--- src/rtl/mux_sel_serializer.sv ---
// Sequencer for an 8:1 select mux: latches a word on `a` and walks `sel` across it one bit per enabled clock.
// Optional even-parity trailer beat is compiled in with SER_PARITY_EN.
module mux_sel_serializer #(
    parameter int DATA_W    = 8,
    parameter bit MSB_FIRST = 1'b0,
    localparam int SEL_W    = $clog2(DATA_W)
) (
    input  logic              clk,
    input  logic              rst,
    input  logic              load_valid,
    output logic              load_ready,
    input  logic [DATA_W-1:0] load_data,
    input  logic              step_en,
    output logic [DATA_W-1:0] a,
    output logic [SEL_W-1:0]  sel,
    output logic              ser_bit,
    output logic              ser_valid,
    output logic              ser_last,
    output logic              parity_phase,
    output logic              done
);

    localparam logic [SEL_W-1:0] SEL_FIRST = MSB_FIRST ? SEL_W'(DATA_W - 1) : '0;
    localparam logic [SEL_W-1:0] SEL_FINAL = MSB_FIRST ? '0 : SEL_W'(DATA_W - 1);

`ifdef SER_PARITY_EN
    typedef enum logic [1:0] {
        IDLE   = 2'd0,
        SHIFT  = 2'd1,
        PARITY = 2'd2
    } state_t;
`else
    typedef enum logic {
        IDLE  = 1'b0,
        SHIFT = 1'b1
    } state_t;
`endif

    state_t            state;
    state_t            state_nxt;
    logic [DATA_W-1:0] a_nxt;
    logic [SEL_W-1:0]  sel_nxt;
    logic              done_nxt;
    logic              at_final;

    assign at_final = (sel == SEL_FINAL);

    always_ff @(posedge clk or posedge rst) begin
        if (rst) begin
            state <= IDLE;
            a     <= '0;
            sel   <= '0;
            done  <= 1'b0;
        end else begin
            state <= state_nxt;
            a     <= a_nxt;
            sel   <= sel_nxt;
            done  <= done_nxt;
        end
    end

    // sel never wraps inside a word: the final index always exits SHIFT
    always_comb begin
        state_nxt = state;
        a_nxt     = a;
        sel_nxt   = sel;
        done_nxt  = 1'b0;
        case (state)
            IDLE: begin
                if (load_valid) begin
                    a_nxt     = load_data;
                    sel_nxt   = SEL_FIRST;
                    state_nxt = SHIFT;
                end
            end
            SHIFT: begin
                if (step_en) begin
                    if (at_final) begin
`ifdef SER_PARITY_EN
                        state_nxt = PARITY;
`else
                        state_nxt = IDLE;
                        done_nxt  = 1'b1;
`endif
                    end else if (MSB_FIRST) begin
                        sel_nxt = sel - SEL_W'(1);
                    end else begin
                        sel_nxt = sel + SEL_W'(1);
                    end
                end
            end
`ifdef SER_PARITY_EN
            PARITY: begin
                if (step_en) begin
                    state_nxt = IDLE;
                    done_nxt  = 1'b1;
                end
            end
`endif
            default: state_nxt = IDLE;
        endcase
    end

    assign load_ready = (state == IDLE);
    assign ser_valid  = (state != IDLE);

`ifdef SER_PARITY_EN
    assign parity_phase = (state == PARITY);
    assign ser_last     = (state == PARITY);
    assign ser_bit      = parity_phase ? ^a : a[sel];
`else
    assign parity_phase = 1'b0;
    assign ser_last     = (state == SHIFT) && at_final;
    assign ser_bit      = a[sel];
`endif

endmodule

--- config.mk ---
export PLATFORM = ihp-sg13g2
export DESIGN_NAME = mux_sel_serializer
export DESIGN_NICKNAME = d
export VERILOG_FILES = /design/src/rtl/mux_sel_serializer.sv
export SDC_FILE = /design/constraint.sdc
export NUM_CORES = 1
export LEC_CHECK = 0
export BUFFER_PORTS_ARGS = -buffer_cell sg13g2_buf_2
export CAP_MARGIN = 20
export CORE_AREA = 24 24 87 90
export CTS_CLUSTER_SIZE = 5
export DETAILED_ROUTE_END_ITERATION = 10
export DIE_AREA = 0 0 111 114
export GPL_TIMING_DRIVEN = 0
export HOLD_SLACK_MARGIN = 0.06
export PLACE_DENSITY = 0.53
export SYNTH_ARGS = -nofsm -noshare
export SYNTH_HDL_FRONTEND = slang
export SYNTH_SLANG_ARGS = --single-unit
--- constraint.sdc ---
create_clock -name clk -period 1.6 [get_ports clk]
set_input_delay 0.16 -clock clk [delete_from_list [all_inputs] [get_ports clk]]
set_output_delay 0.16 -clock clk [all_outputs]
set_load 0.02 [all_outputs]
==> results of run 1 <==
-- layout by cell type (no fill, tap or decap), drive strengths merged --
master / instances
buf: 38
dfrbpq: 13
mux2: 9
inv: 5
a21oi: 2
and4: 2
mux4: 2
nor2: 2
nand2b: 2
a221oi: 2
nor2b: 1
nand4: 1
a22oi: 1
and3: 1
nand2: 1
tielo: 1
-- where the power goes --
group          internal (mW)  total [mW]  switching (mW)
clock network         0.0395       0.102          0.0619
logic                  0.348       0.649           0.301
registers              0.649       0.730          0.0802
total                   1.04        1.48           0.443
-- flip-flops by register name, indices dropped and copies added, names as in the netlist --
register / cells
a: 8
ser_valid: 1
done: 1
sel: 3
-- cells in the mapped netlist --
cell / instances
and4_2: 2
buf_4: 1
dfrbpq_1: 13
nor2b_1: 1
a221oi_1: 2
mux2_1: 9
inv_1: 4
mux4_1: 2
and3_1: 1
nor2_1: 2
nand2b_1: 2
nand4_1: 1
tielo: 1
nand2_1: 1
buf_16: 1
buf_1: 1
a22oi_1: 1
a21oi_1: 2
-- routing by layer --
metal	global-route usage [%]	routed length, µm
Metal4	0	5
Metal5	0	0
Metal2	6.286	1080
Metal3	5.371	1327
-- per-stage QoR --
stage | power [mW] | std cells
3_3_place_gp | 1.384 | 74
2_1_floorplan | 1.156 | 47
5_1_grt | 1.588 | 83
4_1_cts | 1.510 | 83
6_report | 1.480 | 83
3_5_place_dp | 1.411 | 79
-- cell type report --
cell class | instances | share of cell area, %
Buffer | 3 | 4.631
Clock buffer | 3 | 1.877
Sequential cell | 13 | 43.93
Clock inverter | 1 | 0.3755
Multi-Input combinational cell | 26 | 27.78
Inverter | 4 | 1.502
Timing Repair Buffer | 32 | 19.40
Tie cell | 1 | 0.5006
-- cell families (layout without fill, tap and decap cells) --
group / count (synthesis) / after routing / share of synthesized area [%]
AOI/OAI and AO/OA: 5 / 5 / 5.109
muxes: 11 / 11 / 21.09
buffers and inverters: 7 / 43 / 7.828
and+or+nand+nor: 10 / 10 / 9.265
other: 1 / 1 / 0.6390
DFF: 13 / 13 / 56.07
-- how the worst max path moves through the flow --
stage	endpoint	slack, ns	cells past startpoint
2_1_floorplan	ser_bit	0.69	3
3_3_place_gp	ser_bit	0.69	4
3_5_place_dp	ser_bit	0.44	5
4_1_cts	ser_bit	0.21	5
5_1_grt	ser_bit	0.14	5
6_report	ser_bit	0.24	5
==> metrics.cfg, run 1 <==
[logic_synthesis]
synth_top_area_share_pct=56.07
yosysSeqAreaShare_pct=56.07
post_synth_instance_area_um2=1136
synth_nets=59
yosysWarningCount=1
yosysTopAreaCell=dfrbpq_1
yosysUniqueCellTypes=18
synthTopCellsByArea=dfrbpq_1 (56%), mux2_1 (14%), mux4_1 (6.7%), buf_16 (4.0%), and4_2 (2.9%)
synth_seq_cells=13
synthCells=47
synth.avg_cell_area_um2=24.17

[placement]
detailed_place_hpwl_mm=1.980
io_buffer_count=27
globalplace.congestion=0.5264
post-place-ws_ns=0.4350
placed_cell_area_um2=1417

[min_path]
min_from=load_data[7]
hold_path.class=in -> reg
whs_endpoint=a[7]$_DFFE_PP0P_
worstHoldPathCells=2

[grt]
grt_usage_pct=2.892
residual_overflow_from_global_routing=0
first_pass_grt_wire_length_mm=3.852
grt_max_degree=9
antenna_found_initial=0
number_of_global_route_vias_before_repair=533

[floorplanning]
io_pins=29
die_h_um=114
rows=16
dieArea_um2=12650
core_footprint_um2=3803
die_w_um=111
nWellTaps=0
initial_utilization_pct=29.87

[timing]
setup_ws_ns=0.2426
max_fanout_violation_count=0
rsz0062_at_grt=false
layout_worst_path_cycle_share_pct=84.84
fin_skew_ns=0.002002
setup-violations-final=0
fin_worst_hold_slack_ns=0.1742
timing.slew.headroom_pct=91.30
timing.final.max_slew_violations=0
timing_hold_violations_final=0
finalCriticalPeriod_ns=1.357
setup-tns-final_ns=0
clock.fmax_mhz=736.7
worst-slew-pin-transition_ns=0.2182

[critical_path]
cp_cell_sequence=buf_16, buf_1, mux4_1, mux2_1, buf_2
cp_slowest_stage_delay_ns=0.28
setup.worst_path.start_class=flop
regToRegSetupSlack_ns=0.63
timing.rr.start=sel[0]$_DFFE_PP0P_
cell_with_the_largest_stage_delay_on_the_worst_path=mux4_1
critPathCaptureType=output port
cp_num_buf_inv=3
cp_top_family=multiplexers
timing.setup.critical_path_class=reg -> out
startpoint=sel[0]$_DFFE_PP0P_
required_time_of_the_critical_path_ns=1.44
data_arrival_at_the_endpoint_of_the_critical_path_ns=1.20
timing.critical_path.fanout_max=8
regToRegEndpoint=sel[1]$_DFFE_PP0P_
reg2regPathDepth=4

[drt]
drtIter0Drc=30
routed_wirelength_mm=2.413
routedWlPerCell_um=29.07
vias_per_std_cell=5.398
vias=448
dr.pass1.iters=4
drt_drc_violations_left=0
detail-route-antenna-nets=0

[layout]
finish.utilization_pct=38.12
stdcell_area_um2=1450
storage_cell_area_um2=636.9
drive_above_1_share_pct=40.96
filler_cells=243
multi_input_gate_area_in_the_final_layout_um2=402.8
diodes=0
synthToLayoutAreaGrowth_pct=27.64
num-nets-final=96

[cts]
post_cts.repair.setup_buffers=0
cts-buffers-inserted=3
hold_buffers=0
cts.clk_slew.worst_paths_ns=0.07
clock_tree_from_tritoncts=done
clock-root-buffer=buf_2
clock_tree.buffer_depth=2
cts_repair_resize_count=0
cts_num_sinks=13
h-tree-depth=1
worst_skew_pair.late_latency_ns=0.17

[pwr]
power_leakage_nw=155.7
vdd_ir_drop_max_uv=5076
power_per_cell_area_nw_per_um2=1021

[flow_run]
cap_violations=0

[run_status]
run_status=finished, final reports clean

Note: power is estimated with default switching activity, not from simulation.
==> run 2: changes to the inputs <==
Clock period 1.6 ns to 1.3 ns, I/O delays scaled along.
==> run 2 against run 1 <==
Against the previous run:
- clock skew is essentially flat
- global-route usage about the same
- first-iteration DRC count grew 3.3%
- critical path type unchanged
==> metrics.cfg, run 2 (same netlist as run 1, synthesis figures left out) <==
[run_status]
run_status=finished, final reports clean  ; unchanged

[grt]
number_of_global_route_vias_before_repair=534  ; was 533
grt_max_degree=9  ; unchanged
grt_usage_pct=2.901  ; was 2.892%
residual_overflow_from_global_routing=0  ; unchanged
first_pass_grt_wire_length_mm=3.866  ; was 3.852 mm
antenna_found_initial=0  ; unchanged

[cts]
cts_num_sinks=13  ; unchanged
cts-buffers-inserted=3  ; unchanged
worst_skew_pair.late_latency_ns=0.17  ; about the same
h-tree-depth=1  ; unchanged
hold_buffers=0  ; unchanged
clock-root-buffer=buf_2  ; unchanged
clock_tree.buffer_depth=2  ; unchanged
clock_tree_from_tritoncts=done  ; unchanged
cts.clk_slew.worst_paths_ns=0.07  ; about the same

[layout]
num-nets-final=96  ; unchanged
flip_flop_count_of_the_largest_register_all_copies_and_words_added=8  ; unchanged
diodes=0  ; unchanged
synthToLayoutAreaGrowth_pct=27.95  ; was 27.64%
largest_registers=a: 8 flops, sel: 3 flops  ; unchanged
layout_common_cells=buf_2 (31), dfrbpq_1 (12), mux2_1 (9)  ; was buf_2 (30), dfrbpq_1 (13), mux2_1 (9)
filler_cells=243  ; unchanged
drive_above_1_share_pct=43.37  ; was 40.96%
stdcell_area_um2=1453  ; was 1450 µm²
final_common_cell=buf_2  ; unchanged
registers.top_by_ff_count=a  ; unchanged

[timing]
setup_ws_ns=0.1036  ; was 0.2426 ns
rsz0062_at_grt=false  ; unchanged
timing_hold_violations_final=0  ; unchanged
setup-tns-final_ns=0  ; unchanged
worst-slew-pin-transition_ns=0.2182  ; unchanged
timing.slew.headroom_pct=91.30  ; unchanged
finalCriticalPeriod_ns=1.196
clock.fmax_mhz=835.8
max_fanout_violation_count=0  ; unchanged
fin_skew_ns=0.001945  ; was 0.002002 ns
setup-violations-final=0  ; unchanged
fin_worst_hold_slack_ns=0.1444  ; was 0.1742 ns
layout_worst_path_cycle_share_pct=92.03
timing.final.max_slew_violations=0  ; unchanged

[critical_path]
data_arrival_at_the_endpoint_of_the_critical_path_ns=1.07  ; was 1.20 ns
cp_cell_sequence=buf_16, buf_2, mux4_1, mux2_1, buf_2  ; was buf_16, buf_1, mux4_1, mux2_1, buf_2
timing.setup.critical_path_class=reg -> out  ; unchanged
critPathCaptureType=output port  ; unchanged
startpoint=sel[0]$_DFFE_PP0P_  ; unchanged
timing.critical_path.fanout_max=8  ; unchanged
cell_with_the_largest_stage_delay_on_the_worst_path=mux4_1  ; unchanged
timing.rr.start=ser_valid$_DFF_PP0_  ; was sel[0]$_DFFE_PP0P_
cp_slowest_stage_delay_ns=0.25  ; was 0.28 ns
cp_common_cell=buf_2
required_time_of_the_critical_path_ns=1.17  ; was 1.44 ns
setup.worst_path.start_class=flop  ; unchanged

[floorplanning]
io_pins=29  ; unchanged
nWellTaps=0  ; unchanged
die_h_um=114  ; unchanged
dieArea_um2=12650  ; unchanged
core_footprint_um2=3803  ; unchanged
initial_utilization_pct=29.87  ; unchanged
die_w_um=111  ; unchanged
rows=16  ; unchanged

[drt]
dr.pass1.iters=3  ; was 4
vias_per_std_cell=5.446  ; was 5.398
wl_metal3_mm=1.328  ; was 1.327 mm
vias=452  ; was 448
routed_wirelength_mm=2.418  ; was 2.413 mm
route.metal4.wl_um=15  ; was 5 µm
drt_drc_violations_left=0  ; unchanged
detail-route-antenna-nets=0  ; unchanged
drtIter0Drc=31  ; was 30
routedWlPerCell_um=29.13  ; was 29.07 µm
wl_metal2_mm=1.073  ; was 1.080 mm

[pwr]
power_per_cell_area_nw_per_um2=1256  ; was 1021 nW/µm²
pwr-share-clk_pct=6.8  ; was 6.9%
vdd_ir_drop_max_uv=6241  ; was 5076 µV
power.combinational.fraction_pct=43.8  ; about the same
seq_power_share_pct=49.3  ; about the same
power_report.internal_total_mw=1.282  ; was 1.037 mW
power.switching_fraction_pct=29.77  ; was 29.94%
power_leakage_nw=155.4  ; was 155.7 nW
power_mw=1.826  ; was 1.480 mW
netSwitchingPower_uw=543.4  ; was 443.1 µW

[placement]
globalplace.congestion=0.5264  ; unchanged
detailed_place_hpwl_mm=1.980  ; unchanged
post-place-ws_ns=0.1650  ; was 0.4350 ns
placed_cell_area_um2=1417  ; unchanged
io_buffer_count=27  ; unchanged

[flow_run]
cap_violations=0  ; unchanged

[min_path]
min_from=load_data[7]  ; unchanged
hold_path.class=in -> reg  ; unchanged

## run 2: power groups by stage
stage,Combinational (mW),Sequential (mW),Clock (mW)
finish,0.800,0.900,0.125
global route,0.885,0.929,0.147
CTS,0.825,0.906,0.131
detailed placement,0.820,0.917,0
global placement,0.777,0.927,0
floorplan,0.411,1.01,0
## run 2: cell type report
| cell class | instances | area [µm²] | share of cell area (%) |
|---|---|---|---|
| buffer | 3 | 67.13 | 4.619 |
| clock buffer | 3 | 27.22 | 1.873 |
| clock inverter | 1 | 5.443 | 0.3745 |
| inverter | 4 | 21.77 | 1.498 |
| multi-input combinational | 26 | 402.8 | 27.72 |
| sequential | 13 | 638.7 | 43.95 |
| tie | 1 | 7.258 | 0.4994 |
| timing repair buffer | 32 | 283.0 | 19.48 |
## run 2: worst max-delay path: cells and delay by family, from the launching register on
| family | cells | cell delay [ns] |
|---|---|---|
| flip-flops | 1 | 0.22 |
| buffers and inverters | 3 | 0.30 |
| multiplexers | 2 | 0.37 |
## run 2: path summary, 6_finish.rpt
path	slack (ns)	depth (start not counted)	end
worst max-delay path	0.10	5	ser_bit
worst min-delay path	0.14	2	a[7]$_DFFE_PP0P_
worst max register to register	0.36	4	a[3]$_DFFE_PP0P_
worst min register to register	0.34	1	a[4]$_DFFE_PP0P_
max in group asynchronous	0.86	3	a[3]$_DFFE_PP0P_
min in group asynchronous	0.35	3	sel[0]$_DFFE_PP0P_
## run 2: timing repair
action	CTS	global route
hold endpoints to repair	0	0
gates resized for setup	1	1
pin swaps	0	0
setup endpoints to repair	1	1
setup buffers	0	0
## run 2: routing by layer
metal   up-vias  GRT usage, %  share of wire, %
Metal1      252             -                 -
Metal2      196         6.325                44
Metal3        4         5.371                55
Metal4        0             0              0.62
Metal5        -             0                 0
## run 2: per-stage QoR
stage / utilization [%] / std cells
global placement: 36.31 / 74
finish: 38.22 / 83
CTS: 38.17 / 83
floorplan: - / 47
global route: 38.22 / 83
detailed placement: 37.26 / 79
